File: src/rtl/mips_multicycle_ctrl_if.sv
// Control bus between the multicycle MIPS controller and its datapath/memory.
// The master side is the controller: it reads instruction fields, the ALU zero
// flag and the memory ready, and drives every select, enable and strobe.
interface mips_multicycle_ctrl_if;
    logic [5:0] op;
    logic [5:0] funct;
    logic       zero;
    logic       mem_ready;
    logic       mem_req;
    logic       iord;
    logic       memwrite;
    logic       irwrite;
    logic       pcen;
    logic       regdst;
    logic       memtoreg;
    logic       regwrite;
    logic       alusrca;
    logic [1:0] alusrcb;
    logic [1:0] pcsrc;
    logic [1:0] zeroext;
    logic [2:0] alucontrol;
    logic       fault;
    logic [3:0] state_dbg;

    modport master (
        input  op, funct, zero, mem_ready,
        output mem_req, iord, memwrite, irwrite, pcen, regdst, memtoreg,
               regwrite, alusrca, alusrcb, pcsrc, zeroext, alucontrol,
               fault, state_dbg
    );

    modport slave (
        output op, funct, zero, mem_ready,
        input  mem_req, iord, memwrite, irwrite, pcen, regdst, memtoreg,
               regwrite, alusrca, alusrcb, pcsrc, zeroext, alucontrol,
               fault, state_dbg
    );
endinterface

File: src/rtl/mips_multicycle_ctrl.sv
// Multicycle MIPS control FSM for a shared-memory datapath.
// Sequences fetch/decode/execute/memory/writeback, waits on mem_ready in the
// memory states with an optional timeout, and parks in a sticky FAULT state on
// illegal instructions or a memory timeout (leaving FAULT needs reset).
// Optional feature macro: MC_IMM_LOGIC_EN adds andi/ori (ANDIEX/ORIEX states);
// without it andi/ori decode to FAULT and zeroext is constant 00.
module mips_multicycle_ctrl #(
    parameter int MEM_TIMEOUT = 16,
    parameter int CNT_W       = 5
) (
    input  logic                       clk,
    input  logic                       reset,
    mips_multicycle_ctrl_if.master     bus
);

    localparam logic [5:0] OP_RTYPE = 6'b000000;
    localparam logic [5:0] OP_LW    = 6'b100011;
    localparam logic [5:0] OP_SW    = 6'b101011;
    localparam logic [5:0] OP_BEQ   = 6'b000100;
    localparam logic [5:0] OP_ADDI  = 6'b001000;
    localparam logic [5:0] OP_J     = 6'b000010;
`ifdef MC_IMM_LOGIC_EN
    localparam logic [5:0] OP_ANDI  = 6'b001100;
    localparam logic [5:0] OP_ORI   = 6'b001101;
`endif

    localparam logic [CNT_W-1:0] TIMEOUT_C = CNT_W'(MEM_TIMEOUT);

    typedef enum logic [3:0] {
        S_FETCH  = 4'd0,
        S_DECODE = 4'd1,
        S_MEMADR = 4'd2,
        S_MEMRD  = 4'd3,
        S_MEMWB  = 4'd4,
        S_MEMWR  = 4'd5,
        S_RTEX   = 4'd6,
        S_RTWB   = 4'd7,
        S_BEQ    = 4'd8,
        S_ADDIEX = 4'd9,
        S_IMMWB  = 4'd10,
        S_JMP    = 4'd11,
`ifdef MC_IMM_LOGIC_EN
        S_ANDIEX = 4'd12,
        S_ORIEX  = 4'd13,
`endif
        S_FAULT  = 4'd15
    } state_t;

    state_t            state_q, state_d;
    logic [CNT_W-1:0]  cnt_q, cnt_d;
    logic [CNT_W-1:0]  cnt_inc;
    logic              timeout_hit;

    // Raw (ungated) control outputs for the current state
    logic       mem_req_c, iord_c, memwrite_c, irwrite_c, pcen_c;
    logic       regdst_c, memtoreg_c, regwrite_c, alusrca_c, fault_c;
    logic [1:0] alusrcb_c, pcsrc_c, zeroext_c;
    logic [2:0] alucontrol_c;

    // Only the five supported R-type functions are legal
    function automatic logic funct_legal(input logic [5:0] f);
        case (f)
            6'b100000, 6'b100010, 6'b100100, 6'b100101, 6'b101010: return 1'b1;
            default: return 1'b0;
        endcase
    endfunction

    // ALU operation for an R-type function
    function automatic logic [2:0] rtype_alu(input logic [5:0] f);
        case (f)
            6'b100010: return 3'b110;
            6'b100100: return 3'b000;
            6'b100101: return 3'b001;
            6'b101010: return 3'b111;
            default:   return 3'b010;
        endcase
    endfunction

    assign cnt_inc     = cnt_q + CNT_W'(1);
    // The limit is reached on the cycle whose wait would bring the count to MEM_TIMEOUT
    assign timeout_hit = (MEM_TIMEOUT != 0) && (cnt_inc == TIMEOUT_C);

    // State and wait-counter registers
    always_ff @(posedge clk or negedge reset) begin
        if (!reset) begin
            state_q <= S_FETCH;
            cnt_q   <= '0;
        end else begin
            state_q <= state_d;
            cnt_q   <= cnt_d;
        end
    end

    // Next-state, wait counter and per-state control outputs
    always_comb begin
        state_d      = state_q;
        cnt_d        = '0;
        mem_req_c    = 1'b0;
        iord_c       = 1'b0;
        memwrite_c   = 1'b0;
        irwrite_c    = 1'b0;
        pcen_c       = 1'b0;
        regdst_c     = 1'b0;
        memtoreg_c   = 1'b0;
        regwrite_c   = 1'b0;
        alusrca_c    = 1'b0;
        alusrcb_c    = 2'b00;
        pcsrc_c      = 2'b00;
        zeroext_c    = 2'b00;
        alucontrol_c = 3'b010;
        fault_c      = 1'b0;

        case (state_q)
            S_FETCH: begin
                mem_req_c = 1'b1;
                alusrcb_c = 2'b01;
                irwrite_c = bus.mem_ready;
                pcen_c    = bus.mem_ready;
                if (bus.mem_ready)  state_d = S_DECODE;
                else if (timeout_hit) state_d = S_FAULT;
                else                cnt_d   = cnt_inc;
            end
            S_DECODE: begin
                alusrcb_c = 2'b11;
                case (bus.op)
                    OP_LW, OP_SW: state_d = S_MEMADR;
                    OP_RTYPE:     state_d = funct_legal(bus.funct) ? S_RTEX : S_FAULT;
                    OP_BEQ:       state_d = S_BEQ;
                    OP_ADDI:      state_d = S_ADDIEX;
                    OP_J:         state_d = S_JMP;
`ifdef MC_IMM_LOGIC_EN
                    OP_ANDI:      state_d = S_ANDIEX;
                    OP_ORI:       state_d = S_ORIEX;
`endif
                    default:      state_d = S_FAULT;
                endcase
            end
            S_MEMADR: begin
                alusrca_c = 1'b1;
                alusrcb_c = 2'b10;
                state_d   = (bus.op == OP_LW) ? S_MEMRD : S_MEMWR;
            end
            S_MEMRD: begin
                mem_req_c = 1'b1;
                iord_c    = 1'b1;
                if (bus.mem_ready)  state_d = S_MEMWB;
                else if (timeout_hit) state_d = S_FAULT;
                else                cnt_d   = cnt_inc;
            end
            S_MEMWB: begin
                regwrite_c = 1'b1;
                memtoreg_c = 1'b1;
                state_d    = S_FETCH;
            end
            S_MEMWR: begin
                mem_req_c  = 1'b1;
                iord_c     = 1'b1;
                memwrite_c = bus.mem_ready;
                if (bus.mem_ready)  state_d = S_FETCH;
                else if (timeout_hit) state_d = S_FAULT;
                else                cnt_d   = cnt_inc;
            end
            S_RTEX: begin
                alusrca_c    = 1'b1;
                alucontrol_c = rtype_alu(bus.funct);
                state_d      = S_RTWB;
            end
            S_RTWB: begin
                regwrite_c = 1'b1;
                regdst_c   = 1'b1;
                state_d    = S_FETCH;
            end
            S_BEQ: begin
                alusrca_c    = 1'b1;
                alucontrol_c = 3'b110;
                pcsrc_c      = 2'b01;
                pcen_c       = bus.zero;
                state_d      = S_FETCH;
            end
            S_ADDIEX: begin
                alusrca_c = 1'b1;
                alusrcb_c = 2'b10;
                state_d   = S_IMMWB;
            end
            S_IMMWB: begin
                regwrite_c = 1'b1;
                state_d    = S_FETCH;
            end
            S_JMP: begin
                pcsrc_c = 2'b10;
                pcen_c  = 1'b1;
                state_d = S_FETCH;
            end
`ifdef MC_IMM_LOGIC_EN
            S_ANDIEX: begin
                alusrca_c    = 1'b1;
                alusrcb_c    = 2'b10;
                zeroext_c    = 2'b01;
                alucontrol_c = 3'b000;
                state_d      = S_IMMWB;
            end
            S_ORIEX: begin
                alusrca_c    = 1'b1;
                alusrcb_c    = 2'b10;
                zeroext_c    = 2'b01;
                alucontrol_c = 3'b001;
                state_d      = S_IMMWB;
            end
`endif
            S_FAULT: begin
                fault_c = 1'b1;
            end
            default: begin
                state_d = S_FAULT;
            end
        endcase
    end

    // Force every output low while reset is held so an abandoned write cannot strobe
    always_comb begin
        bus.mem_req    = reset & mem_req_c;
        bus.iord       = reset & iord_c;
        bus.memwrite   = reset & memwrite_c;
        bus.irwrite    = reset & irwrite_c;
        bus.pcen       = reset & pcen_c;
        bus.regdst     = reset & regdst_c;
        bus.memtoreg   = reset & memtoreg_c;
        bus.regwrite   = reset & regwrite_c;
        bus.alusrca    = reset & alusrca_c;
        bus.alusrcb    = reset ? alusrcb_c    : 2'b00;
        bus.pcsrc      = reset ? pcsrc_c      : 2'b00;
        bus.zeroext    = reset ? zeroext_c    : 2'b00;
        bus.alucontrol = reset ? alucontrol_c : 3'b000;
        bus.fault      = reset & fault_c;
        bus.state_dbg  = reset ? state_q      : 4'd0;
    end

endmodule

File: src/flat_wrapper.sv
// flat-port wrapper written by rule: the top's interface ports become plain ports
module mips_multicycle_ctrl_flat 
#(
    parameter int MEM_TIMEOUT = 16,
    parameter int CNT_W       = 5
)
  (clk, reset, bus_op, bus_funct, bus_zero, bus_mem_ready, bus_mem_req, bus_iord, bus_memwrite, bus_irwrite, bus_pcen, bus_regdst, bus_memtoreg, bus_regwrite, bus_alusrca, bus_alusrcb, bus_pcsrc, bus_zeroext, bus_alucontrol, bus_fault, bus_state_dbg);
  mips_multicycle_ctrl_if bus_i ();
  input  logic clk;
  input  logic reset;
  input wire logic [$bits(bus_i.op)-1:0] bus_op;
  input wire logic [$bits(bus_i.funct)-1:0] bus_funct;
  input wire logic [$bits(bus_i.zero)-1:0] bus_zero;
  input wire logic [$bits(bus_i.mem_ready)-1:0] bus_mem_ready;
  output wire logic [$bits(bus_i.mem_req)-1:0] bus_mem_req;
  output wire logic [$bits(bus_i.iord)-1:0] bus_iord;
  output wire logic [$bits(bus_i.memwrite)-1:0] bus_memwrite;
  output wire logic [$bits(bus_i.irwrite)-1:0] bus_irwrite;
  output wire logic [$bits(bus_i.pcen)-1:0] bus_pcen;
  output wire logic [$bits(bus_i.regdst)-1:0] bus_regdst;
  output wire logic [$bits(bus_i.memtoreg)-1:0] bus_memtoreg;
  output wire logic [$bits(bus_i.regwrite)-1:0] bus_regwrite;
  output wire logic [$bits(bus_i.alusrca)-1:0] bus_alusrca;
  output wire logic [$bits(bus_i.alusrcb)-1:0] bus_alusrcb;
  output wire logic [$bits(bus_i.pcsrc)-1:0] bus_pcsrc;
  output wire logic [$bits(bus_i.zeroext)-1:0] bus_zeroext;
  output wire logic [$bits(bus_i.alucontrol)-1:0] bus_alucontrol;
  output wire logic [$bits(bus_i.fault)-1:0] bus_fault;
  output wire logic [$bits(bus_i.state_dbg)-1:0] bus_state_dbg;
  assign bus_i.op = bus_op;
  assign bus_i.funct = bus_funct;
  assign bus_i.zero = bus_zero;
  assign bus_i.mem_ready = bus_mem_ready;
  assign bus_mem_req = bus_i.mem_req;
  assign bus_iord = bus_i.iord;
  assign bus_memwrite = bus_i.memwrite;
  assign bus_irwrite = bus_i.irwrite;
  assign bus_pcen = bus_i.pcen;
  assign bus_regdst = bus_i.regdst;
  assign bus_memtoreg = bus_i.memtoreg;
  assign bus_regwrite = bus_i.regwrite;
  assign bus_alusrca = bus_i.alusrca;
  assign bus_alusrcb = bus_i.alusrcb;
  assign bus_pcsrc = bus_i.pcsrc;
  assign bus_zeroext = bus_i.zeroext;
  assign bus_alucontrol = bus_i.alucontrol;
  assign bus_fault = bus_i.fault;
  assign bus_state_dbg = bus_i.state_dbg;
  mips_multicycle_ctrl #(.MEM_TIMEOUT(MEM_TIMEOUT), .CNT_W(CNT_W)) u_core (.clk(clk), .reset(reset), .bus(bus_i));
endmodule
File: config.mk
export PLATFORM = asap7
export DESIGN_NAME = mips_multicycle_ctrl_flat
export DESIGN_NICKNAME = d
export VERILOG_FILES = /design/src/rtl/mips_multicycle_ctrl_if.sv /design/src/rtl/mips_multicycle_ctrl.sv /design/src/flat_wrapper.sv
export SDC_FILE = /design/constraint.sdc
export NUM_CORES = 1
export LEC_CHECK = 0
export ABC_AREA = 1
export BUFFER_PORTS_ARGS = -buffer_cell BUFx4_ASAP7_75t_R
export CORE_AREA = 1 1 6.8 7
export CORNER = TC
export CTS_BUF_LIST = BUFx8_ASAP7_75t_R
export DETAILED_ROUTE_END_ITERATION = 12
export DIE_AREA = 0 0 7.8 8
export PLACE_DENSITY = 0.82
export SYNTH_ARGS = -nofsm -noshare
export SYNTH_HDL_FRONTEND = slang
export SYNTH_SLANG_ARGS = --single-unit
File: constraint.sdc
# times in ps, capacitances in fF
create_clock -name clk -period 380 [get_ports clk]
set_input_delay 38 -clock clk [delete_from_list [all_inputs] [get_ports clk]]
set_output_delay 38 -clock clk [all_outputs]
set_load 0.5 [all_outputs]
Word-level counts from Yosys, hierarchy flattened
Index checks and enable logic that the tools add are counted.
{"block": "totals", "romBits": 0, "n_memories": 0, "elab_cells": 78, "out_inout_bits": 23, "mem_bits_rw": 0, "latchBits": 0, "regBits": 9, "inputBits": 16}
{"block": "op_classes", "muxes": 32, "reduce_logical": 10, "shifts": 0, "bitwise": 10, "magnitude_cmp": 0, "eq_ne": 23, "n_mul": 0, "div": 0, "add_sub_neg": 1}
{"cell": "6-bit == test, second input constant", "n": 7}
{"cell": "4-bit one-hot mux with 9 select lines", "n": 1}
{"cell": "4-bit two-way mux", "n": 6}
{"cell": "4-bit == test, second input constant", "n": 5}
{"cell": "4-bit one-hot mux with 5 select lines", "n": 1}
{"cell": "4-bit by 3-bit == test with 1-bit output, second input constant", "n": 4}
{"cell": "5-bit two-way mux", "n": 3}
{"cell": "1-bit two-way mux", "n": 12}
{"cell": "3-bit one-hot mux with 4 select lines", "n": 1}
{"cell": "1-bit bitwise AND", "n": 10}
{"cell": "5-bit OR reduction", "n": 2}
{"cell": "4-bit by 2-bit == test with 1-bit output, second input constant", "n": 2}
{"cell": "6-bit by 2-bit == test with 1-bit output, second input constant", "n": 1}
{"cell": "6-bit by 3-bit == test with 1-bit output, second input constant", "n": 1}
{"cell": "6-bit by 4-bit == test with 1-bit output, second input constant", "n": 1}
{"cell": "6-bit logical NOT", "n": 1}
{"cell": "3-bit two-way mux", "n": 2}
{"cell": "2-bit one-hot mux with 3 select lines", "n": 1}
{"cell": "3-bit one-hot mux with 2 select lines", "n": 1}
{"cell": "2-bit OR reduction", "n": 3}
{"cell": "3-bit OR reduction", "n": 2}
{"cell": "5-bit by 1-bit adder with 5-bit output, second input constant", "n": 1}
{"cell": "5-bit == test, second input constant", "n": 1}
{"cell": "4-bit by 1-bit == test with 1-bit output, second input constant", "n": 1}
{"cell": "other kinds (5)", "n": 6}

Depth between registers and ports, before layout
Gate-level depths: netlist of the first run.
{"block": "logic_depth", "ltp_word": 8, "depth_mapped": 9, "mapped_depth_nobuf": 8}

Worst setup path after synthesis of the first run
No wires, ideal clock.
{"block": "synth_path", "kind": "reg2reg", "startpoint": "register u_core.state_q[2]", "endpoint": "register u_core.state_q[2]", "required_time_ps": 357.5, "path_stages_with_launch": 7, "path_buffers": 1, "synth_period_minus_slack_ps": 230.6, "setup_ps": 22.5, "setup_slack_ps": 149.4, "arrival_ps": 208.1, "path_cell_list": "DFFASRHQNx1 > BUFx5 > NOR2x2 > AOI22x1 > AOI21x1 > AOI21x1 > NAND2x2"}
{"block": "synth_between", "elab_chain_cells": 3, "elab_cells_between_ends": 19, "cone_classes": "eq/ne: 12; mux: 5; reduce/logical: 2"}
{"item": "from (decl)", "line": "mips_multicycle_ctrl.sv:49", "text": "state_t state_q, state_d;"}
{"item": "from (signal assigned)", "line": "mips_multicycle_ctrl.sv:89", "text": "state_q <= state_d;"}
{"item": "4-bit by 3-bit == test with 1-bit output, or another cell as far along", "line": "mips_multicycle_ctrl.sv:113", "text": "case (state_q)"}
{"item": "5-bit OR reduction (no line), or another cell as far along"}
{"item": "4-bit one-hot mux with 9 select lines", "line": "mips_multicycle_ctrl.sv:113"}
Several ways; a longest one is shown, not always the timed one.
A chain may end at the register's enable or synchronous reset.

Worst setup path in the final report of the first run
{"block": "layout_path", "startpoint": "register u_core.state_q[2]", "endpoint": "output bus_pcen"}
{"block": "layout_between", "elab_chain_cells": 3, "elab_cells_between_ends": 5, "cone_classes": "eq/ne: 2; mux: 1; bitwise: 1; reduce/logical: 1"}
{"item": "4-bit == test or 4-bit logical NOT (tied branches)", "line": "mips_multicycle_ctrl.sv:113"}
{"item": "1-bit one-hot mux with 3 select lines *", "line": "mips_multicycle_ctrl.sv:113"}
{"item": "1-bit bitwise AND *", "line": "mips_multicycle_ctrl.sv:225", "text": "bus.pcen = reset & pcen_c;"}
{"item": "to (decl)", "line": "flat_wrapper.sv:19", "text": "output wire logic [$bits(bus_i.pcen)-1:0] bus_pcen;"}
Every way passes the cells marked *; elsewhere a longest branch is shown, timed or not.

==> results of run 1 <==
routing by layer:
layer | up-vias | routed length (um) | track usage (%)
M1 | 567 | - | -
M2 | 696 | 108 | 13.8
M3 | 78 | 174 | 15.6
M4 | 16 | 40 | 2.98
M5 | 0 | 15 | 1.85
M6 | 0 | 0 | 0
M7 | - | 0 | 0
layout by cell type, fill, tap and decap left out, drive strengths merged:
cell type	synthesis	routed
AND2	4	4
AND3	8	8
AND4	3	3
AO21	8	8
AOI21	7	7
AOI22	1	1
BUF	7	39
DFFASRHQN	9	9
INV	26	27
NAND2	23	23
NAND3	2	2
NOR2	35	35
NOR3	2	2
OA21	4	4
OA211	1	1
OAI21	10	10
OAI22	1	1
OR2	2	2
OR3	3	3
TIEHI	1	9
TIELO	1	2
state kept, by name (all words and copies together), names as in the netlist:
register        cells
u_core.cnt_q        5
u_core.state_q      4
final cells by class:
| cell class | count | area [um2] |
|---|---|---|
| Clock inverter | 1 | 0.0583 |
| Sequential cell | 9 | 3.41 |
| Timing Repair Buffer | 36 | 3.67 |
| Tie cell | 11 | 0.481 |
| Inverter | 26 | 1.36 |
| Clock buffer | 3 | 0.525 |
| Fill cell | 202 | 10.0 |
| Tap cell | 42 | 1.22 |
| Multi-Input combinational cell | 114 | 11.7 |
Yosys cell counts:
master | instances | share of area (%)
INVx3 | 2 | 0.83
OA211x2 | 1 | 0.66
AND4x1 | 3 | 1.7
AND3x2 | 3 | 1.7
AOI22x1 | 1 | 0.83
NOR2x1 | 28 | 14
NOR3x1 | 2 | 1.8
DFFASRHQNx1 | 9 | 19
AND3x1 | 5 | 2.5
OAI22x1 | 1 | 0.83
OA21x2 | 4 | 2.3
INVx8 | 1 | 0.83
AND2x2 | 4 | 2.0
BUFx5 | 1 | 0.66
NAND2x1 | 19 | 9.4
BUFx2 | 2 | 0.83
INVx2 | 4 | 1.3
NAND2x2 | 4 | 3.3
BUFx6f | 2 | 1.7
OAI21x1 | 10 | 6.6
BUFx12f | 2 | 3.0
AOI21x1 | 7 | 4.6
OR2x2 | 2 | 0.99
NOR2x2 | 7 | 5.8
OR3x1 | 3 | 1.5
TIEHIx1 | 1 | 0.25
TIELOx1 | 1 | 0.25
INVx1 | 19 | 4.7
AO21x1 | 8 | 4.0
NAND3x1 | 2 | 1.8
through the flow:
stage,power [uW],setup slack [ps],utilization [%]
after global routing,74.5,29.8,69.1
after detailed placement,35.1,84.6,67.3
final,72.7,37.5,69.1
after CTS,72.8,38.5,69.1
after floorplan,27.9,149,-
after global placement,34.8,89.4,67.3
logic make-up after synthesis:
group | count (synthesis)
AO/OA/AOI/OAI | 32
AND/OR/NAND/NOR | 82
flip-flops | 9
buffers and inverters | 33
other | 2
worst min path at each step:
stage / startpoint / endpoint / slack [ps] / depth (start not counted)
3_3_place_gp: reset / u_core.cnt_q[3]$_DFF_PN0_ / 48 / 1
4_1_cts: reset / u_core.cnt_q[4]$_DFF_PN0_ / 5 / 1
3_5_place_dp: reset / u_core.state_q[0]$_DFFE_PN0N_ / 48 / 1
6_report: reset / u_core.state_q[0]$_DFFE_PN0N_ / 4 / 1
5_1_grt: reset / u_core.cnt_q[3]$_DFF_PN0_ / 5 / 1
2_1_floorplan: reset / u_core.cnt_q[0]$_DFF_PN0_ / 17 / 0
power by group through the flow:
stage | combinational (uW) | clock [uW] | sequential (uW)
2_1_floorplan | 8.39 | 0 | 19.5
3_3_place_gp | 15.4 | 0 | 19.5
3_5_place_dp | 15.6 | 0 | 19.5
4_1_cts | 15.7 | 38.1 | 19.1
5_1_grt | 16.4 | 39.1 | 19.1
6_report | 15.6 | 38.0 | 19.1
==> results.py, run 1 <==
metrics = {
    "status": {
        "status": "finished, final reports clean",
    },
    "timing": {
        "relSlewSlack_pct": 65.0,
        "rsz0062_at_grt": "false",
        "final-setup-viol-count": 0,
        "skew_ps": 0.967,
        "layout_min_cycle_time_ps": 342,
        "hold_ws_ps": 3.99,
        "finalSetupTns_ps": 0,
        "fin_crit_sh_pct": 90.1,
        "hold_viol_final": 0,
        "timing.fmax_ghz": 2.92,
        "tightest_slew_ps": 112,
        "final_max_slew_viol_count": 0,
    },
    "placed_design": {
        "hpwlAfterDp_um": 300,
        "port_buffers": 36,
        "dp.cells": 238,
        "placed_area_um2": 21.8,
        "globalplace.congestion": 0.485,
    },
    "pwr": {
        "p_comb_share_pct": 21.4,
        "pwr-share-clk_pct": 52.3,
        "swShare_pct": 26.4,
        "p_seq_share_pct": 26.3,
        "p_int_uw": 53.6,
        "switching_power_uw": 19.2,
        "peakVddDrop_mv": 4.57,
        "p_per_area_nw_per_um2": 3240,
        "power_leakage_uw": 0.0214,
    },
    "critical_path": {
        "cpLargestDelayFamily": "simple AND/OR/NAND/NOR gates",
        "slowest_delay_ps": 102,
        "timing.rr.start": "u_core.state_q[1]$_DFFE_PN0N_",
        "critPathSlowestCell": "DFFASRHQNx1",
        "rrSetupSlack_ps": 103,
        "start_kind": "register",
        "worst-path-buf-inv": 1,
        "end_kind": "output port",
        "crit_required_ps": 342,
        "crit_cells": 6,
        "crit_path_end": "bus_pcen",
        "crit_arrival_ps": 304,
        "crit_start": "u_core.state_q[2]$_DFFE_PN0N_",
        "ff2ff_path_depth": 6,
        "worstPathCellList": "NAND2x2 -> NOR2x2 -> NAND2x2 -> NOR2x2 -> OR3x1 -> BUFx4",
        "path_class": "register to output port",
        "r2r_end": "u_core.state_q[2]$_DFFE_PN0N_",
        "cp_max_fo": 11,
    },
    "cts": {
        "cts_setup_buffers": 0,
        "cts.clk_slew.worst_paths_ps": 11,
        "postCtsHoldBufs": 0,
        "root_buffer": "BUFx8",
        "cts.sinks": 9,
        "cts_tree": "built",
        "cts_buffers": 3,
        "cts_resized": 0,
        "cts.path.max_buffers": 2,
        "htreeDepth": 1,
        "clk_latency_ps": 42,
    },
    "synth": {
        "netlist_area_um2": 17.6,
        "yosys.area_share.adder_pct": 0,
        "syn-instance-count": 158,
        "yosys_warnings": 1,
        "synth_compound_area_share_pct": 19.9,
        "synth_xor_area_share_pct": 0,
        "yosys.area_share.simple_pct": 46.5,
        "ys_seq_area_share_pct": 19.4,
        "synth.avg_cell_area_um2": 0.112,
        "yosysUniqueCellTypes": 30,
        "synth_comb_area_leader": "simple AND/OR/NAND/NOR gates",
        "synth-seq-cells": 9,
    },
    "route": {
        "via_count": 1357,
        "drc": 0,
        "drt_first_pass_iters": 2,
        "viasPerCell": 5.61,
        "totalWireLength_um": 339,
        "post_drt_wl_per_cell_um": 1.40,
        "drt_iter0_drc": 14,
        "antenna_left": 0,
    },
    "floorplanning": {
        "start_util_pct": 54.3,
        "core_area_um2": 32.5,
        "die_x_um": 7.80,
        "fp-row-count": 21,
        "die_y_um": 8,
        "die_area_um2": 62.4,
        "top_level_ports": 39,
    },
    "min_path": {
        "min_path_type": "input port to asynchronous set/reset pin",
    },
    "cells_and_area": {
        "instances_no_fill": 242,
        "final_layout_size_suffix_gt1_share_pct": 36.0,
        "nNetsFinal": 217,
        "area_growth_pct": 27.2,
        "fin_area_um2": 22.4,
        "antennaDiodeCount": 0,
    },
    "job": {
        "maxCapViolCount": 0,
    },
    "global_route": {
        "grt_pass1_vias": 1398,
        "grt_max_degree": 20,
        "gr-total-overflow": 0,
        "grt_pass1_wl_um": 587,
        "grtUsageTotal_pct": 7.07,
    },
}
Power figures use the tool's default switching activity.
==> run 2: changes to the inputs <==
--- a/config.mk
+++ b/config.mk
@@ -9,7 +9,6 @@
 export BUFFER_PORTS_ARGS = -buffer_cell BUFx4_ASAP7_75t_R
 export CORE_AREA = 1 1 6.8 7
 export CORNER = TC
-export CTS_BUF_LIST = BUFx8_ASAP7_75t_R
 export DETAILED_ROUTE_END_ITERATION = 12
 export DIE_AREA = 0 0 7.8 8
 export PLACE_DENSITY = 0.82
==> run 2 against run 1 <==
  * Cell count is the same
  * Sequential power is essentially flat
  * First-iteration DRC count grew 14%
==> results.py, run 2 (synthesis results as in run 1) <==
metrics = {
    "global_route": {
        "grt_pass1_wl_um": 580,
        "grt_pass1_vias": 1386,
        "grtUsageTotal_pct": 6.96,
        "gr-total-overflow": 0,
        "grt_max_degree": 20,
    },
    "cells_and_area": {
        "final_common_cell": "BUFx4",
        "fillers": 198,
        "final_layout_size_suffix_gt1_share_pct": 36.0,
        "regMostFlops": "u_core.cnt_q",
        "nNetsFinal": 217,
        "antennaDiodeCount": 0,
        "top_regs": "u_core.cnt_q (5), u_core.state_q (4)",
        "largest_reg_flops": 5,
        "final_cell_mix": "BUFx4, NOR2x1, NAND2x1, INVx1, OAI21x1",
        "area_growth_pct": 26.3,
    },
    "route": {
        "drt_first_pass_iters": 2,
        "via_count": 1356,
        "totalWireLength_um": 334,
        "viasPerCell": 5.60,
        "antenna_left": 0,
        "drc": 0,
        "post_drt_wl_per_cell_um": 1.38,
        "drt_iter0_drc": 16,
    },
    "pwr": {
        "peakVddDrop_mv": 2.97,
        "power_leakage_uw": 0.0211,
        "p_total_uw": 63.5,
        "p_per_area_nw_per_um2": 2850,
    },
    "floorplanning": {
        "core_area_um2": 32.5,
        "die_y_um": 8,
        "die_area_um2": 62.4,
        "fp-row-count": 21,
        "die_x_um": 7.80,
        "top_level_ports": 39,
        "start_util_pct": 54.3,
    },
    "placed_design": {
        "hpwlAfterDp_um": 300,
        "port_buffers": 36,
        "pre_cts_slack_ps": 84.6,
        "globalplace.congestion": 0.485,
    },
    "timing": {
        "skew_ps": 2.59,
        "final-setup-viol-count": 0,
        "fin_crit_sh_pct": 90.0,
        "hold_viol_final": 0,
        "tightest_slew_ps": 112,
        "finalSetupTns_ps": 0,
        "final_max_slew_viol_count": 0,
        "post-route-worst-setup-slack_ps": 38.0,
        "layout_min_cycle_time_ps": 342,
        "timing.fmax_ghz": 2.92,
        "rsz0062_at_grt": "false",
        "relSlewSlack_pct": 65.1,
    },
    "critical_path": {
        "cpLargestDelayFamily": "simple AND/OR/NAND/NOR gates",
        "start_kind": "register",
        "end_kind": "output port",
        "cp_max_fo": 11,
        "crit_arrival_ps": 304,
        "crit_required_ps": 342,
        "path_class": "register to output port",
        "critPathSlowestCell": "DFFASRHQNx1",
        "worstPathCellList": "NAND2x2 -> NOR2x2 -> NAND2x2 -> NOR2x2 -> OR3x1 -> BUFx4",
        "slowest_delay_ps": 104,
        "worst-path-buf-inv": 1,
    },
    "min_path": {
        "min_path_type": "input port to asynchronous set/reset pin",
    },
    "status": {
        "status": "finished, final reports clean",
    },
    "cts": {
        "cts_setup_buffers": 0,
        "clk_latency_ps": 39,
        "cts_tree": "built",
        "cts.clk_slew.worst_paths_ps": 19,
        "htreeDepth": 1,
        "cts_buffers": 3,
        "cts.sinks": 9,
        "cts.path.max_buffers": 2,
        "postCtsHoldBufs": 0,
        "root_buffer": "BUFx2",
        "cts_resized": 0,
    },
    "job": {
        "maxCapViolCount": 0,
    },
}
==> run 2: worst paths after layout <==
path	cells past startpoint	end	slack, ps	start
worst max-delay path	6	bus_pcen	38	u_core.state_q[2]$_DFFE_PN0N_
worst min-delay path	1	u_core.cnt_q[3]$_DFF_PN0_	2	reset
worst max register to register	6	u_core.state_q[2]$_DFFE_PN0N_	101	u_core.state_q[1]$_DFFE_PN0N_
worst min register to register	2	u_core.cnt_q[2]$_DFF_PN0_	73	u_core.cnt_q[2]$_DFF_PN0_
max in group asynchronous	1	u_core.cnt_q[2]$_DFF_PN0_	359	reset
min in group clk	4	u_core.state_q[0]$_DFFE_PN0N_	39	bus_mem_ready
==> run 2: power by group <==
part,switching [uW],internal (uW),leakage [uW]
Clock,9.94,19.0,0.000512
Combinational,8.42,7.16,0.0191
Sequential,0,18.9,0.00153
Total,18.4,45.1,0.0211
==> run 2: cell type report <==
class / instances / area (um2) / share of cell area (%)
Clock buffer: 4 / 0.423 / 1.90
Sequential cell: 9 / 3.41 / 15.3
Tap cell: 42 / 1.22 / 5.50
Tie cell: 11 / 0.481 / 2.16
Timing Repair Buffer: 36 / 3.67 / 16.5
Inverter: 26 / 1.36 / 6.09
Multi-Input combinational cell: 114 / 11.7 / 52.5
==> run 2: metal layers <==
metal  share of wire [%]  GRT usage [%]  vias to the layer above  routed length, um
M1                     -              -                      567                  -
M2                    32           13.9                      695                108
M3                    51           15.0                       76                170
M4                    11           2.91                       18                 38
M5                   4.5           2.05                        0                 15
M6                     0              0                        0                  0
M7                     0              0                        -                  0
==> run 2: metrics by stage <==
stage	instance area [um2]	instances	hold WS, ps	util, %
after floorplan	18.0	167	16.8	-
after global placement	21.8	238	48.1	67.3
after detailed placement	21.8	238	47.9	67.3
after CTS	22.3	242	1.32	68.6
after global routing	22.3	242	0.112	68.6
final	22.3	242	1.51	68.6
==> run 2: worst reg2reg max path: stages (launching register included) <==
cell         delay, ps
DFFASRHQNx1        105
INVx3               28
NOR2x2              26
AOI22x1             27
AOI21x1             38
AOI21x1             25
NAND2x2             16
==> run 3: changes to the inputs <==
--- a/config.mk
+++ b/config.mk
@@ -9,6 +9,7 @@
 export BUFFER_PORTS_ARGS = -buffer_cell BUFx4_ASAP7_75t_R
 export CORE_AREA = 1 1 6.8 7
 export CORNER = TC
+export CTS_BUF_LIST = BUFx16f_ASAP7_75t_R
 export DETAILED_ROUTE_END_ITERATION = 12
 export DIE_AREA = 0 0 7.8 8
 export PLACE_DENSITY = 0.82
==> run 3 against run 2 <==
  * Sequential share of layout area fell by 0.40 points
  * Non-clock buffer count stayed put
  * Core utilization rose by 1.8 points
  * Sequential power about the same
  * First-iteration DRC count increased by 31%
  * Die area unchanged
  * Clock skew shrank 1.6 ps
  * Cell count unchanged
  * Clock power increased by 140%
  * Combinational power is essentially flat
  * Flip-flop and latch count is the same
  * Maximum frequency rose by 2.0%
==> results.py, run 3 (synthesis results as in run 1) <==
metrics = {
    "timing": {
        "rsz0062_at_grt": "false",
        "final_max_slew_viol_count": 0,
        "timing.fmax_ghz": 2.98,
        "layout_min_cycle_time_ps": 335,
        "relSlewSlack_pct": 65.0,
        "finalSetupTns_ps": 0,
        "skew_ps": 0.966,
        "post-route-worst-setup-slack_ps": 44.6,
        "hold_viol_final": 0,
        "hold_ws_ps": 10.7,
        "fin_crit_sh_pct": 88.3,
        "final-setup-viol-count": 0,
        "tightest_slew_ps": 112,
    },
    "route": {
        "drt_first_pass_iters": 2,
        "dr_wl_m4_um": 41,
        "wl_m2_um": 112,
        "drt_iter0_drc": 21,
        "totalWireLength_um": 355,
        "viasPerCell": 5.54,
        "post_drt_wl_per_cell_um": 1.47,
        "wl_m3_um": 183,
        "drc": 0,
        "via_count": 1340,
        "antenna_left": 0,
    },
    "cts": {
        "cts.sinks": 9,
        "cts_resized": 0,
        "root_buffer": "BUFx16f",
        "cts.clk_slew.worst_paths_ps": 8,
        "postCtsHoldBufs": 0,
        "cts_tree": "built",
        "cts_setup_buffers": 0,
        "htreeDepth": 1,
        "cts.path.max_buffers": 2,
        "cts_buffers": 3,
        "clk_latency_ps": 35,
    },
    "floorplanning": {
        "start_util_pct": 54.3,
        "top_level_ports": 39,
        "core_area_um2": 32.5,
        "die_x_um": 7.80,
        "die_area_um2": 62.4,
        "die_y_um": 8,
        "fp-row-count": 21,
    },
    "critical_path": {
        "slowest_delay_ps": 100,
        "path_class": "register to output port",
        "start_kind": "register",
        "end_kind": "output port",
        "crit_arrival_ps": 297,
        "critPathSlowestCell": "DFFASRHQNx1",
        "cp_max_fo": 11,
        "worstPathCellList": "NAND2x2 -> NOR2x2 -> NAND2x2 -> NOR2x2 -> OR3x1 -> BUFx4",
        "ff2ff_path_depth": 6,
        "crit_required_ps": 342,
    },
    "global_route": {
        "grtUsageTotal_pct": 7.50,
        "grt_max_degree": 20,
        "grt_pass1_wl_um": 604,
        "gr-total-overflow": 0,
        "grt_pass1_vias": 1393,
    },
    "placed_design": {
        "placed_area_um2": 21.8,
        "globalplace.congestion": 0.485,
        "pre_cts_slack_ps": 84.6,
        "hpwlAfterDp_um": 300,
        "port_buffers": 36,
    },
    "pwr": {
        "p_per_area_nw_per_um2": 4580,
        "power_leakage_uw": 0.0222,
        "peakVddDrop_mv": 4.26,
        "p_total_uw": 105,
    },
    "min_path": {
        "min_path_type": "input port to asynchronous set/reset pin",
    },
    "cells_and_area": {
        "nNetsFinal": 217,
        "fin_area_um2": 22.9,
        "final_cell_mix": "BUFx4, NOR2x1, NAND2x1, INVx1, OAI21x1",
        "final_layout_size_suffix_gt1_share_pct": 36.0,
        "top_regs": "u_core.cnt_q (5), u_core.state_q (4)",
        "largest_reg_flops": 5,
        "antennaDiodeCount": 0,
        "final_common_cell": "BUFx4",
        "area_growth_pct": 29.7,
        "regMostFlops": "u_core.cnt_q",
    },
    "job": {
        "maxCapViolCount": 0,
    },
    "status": {
        "status": "finished, final reports clean",
    },
}
## run 3: per-stage QoR
step	instances	util, %
floorplan	167	-
global placement	238	67.3
detailed placement	238	67.3
CTS	242	70.4
global route	242	70.4
finish	242	70.4
## run 3: where the power goes
part           internal (uW)  switching (uW)
clock network           55.0            14.9
registers               19.2               0
logic                   7.16            8.43
total                   81.4            23.4
## run 3: per-layer routing
metal  track usage (%)  vias to the layer above  part of all wire (%)
M2                14.3                      686                    32
M3                16.0                       67                    52
M1                   -                      567                     -
M7                   0                        -                     0
M5                3.05                        0                   5.1
M4                3.18                       20                    12
M6                   0                        0                     0
## run 3: final timing paths
check | slack (ps) | from | to
max in group asynchronous | 352 | reset | u_core.state_q[0]$_DFFE_PN0N_
setup reg to reg | 101 | u_core.state_q[1]$_DFFE_PN0N_ | u_core.state_q[2]$_DFFE_PN0N_
hold reg to reg | 75 | u_core.cnt_q[1]$_DFF_PN0_ | u_core.cnt_q[1]$_DFF_PN0_
hold / removal | 11 | reset | u_core.state_q[1]$_DFFE_PN0N_
setup / recovery | 45 | u_core.state_q[2]$_DFFE_PN0N_ | bus_pcen
min in group clk | 47 | bus_mem_ready | u_core.state_q[0]$_DFFE_PN0N_
## run 3: layout make-up
class                   instances  area, um2
clock buffers                   3      0.962
inverters                      26       1.36
fillers                       191       9.59
repair buffers                 36       3.67
well taps                      42       1.22
flip-flops and latches          9       3.41
clock inverters                 1     0.0583
tie cells                      11      0.481
multi-input cells             114       11.7
## run 3: worst max-delay path, delay by kind of cell, from the launching register on
family | cells | cell delay [ps]
AND/OR/NAND/NOR | 5 | 134
buffers and inverters | 1 | 25
flip-flops | 1 | 100
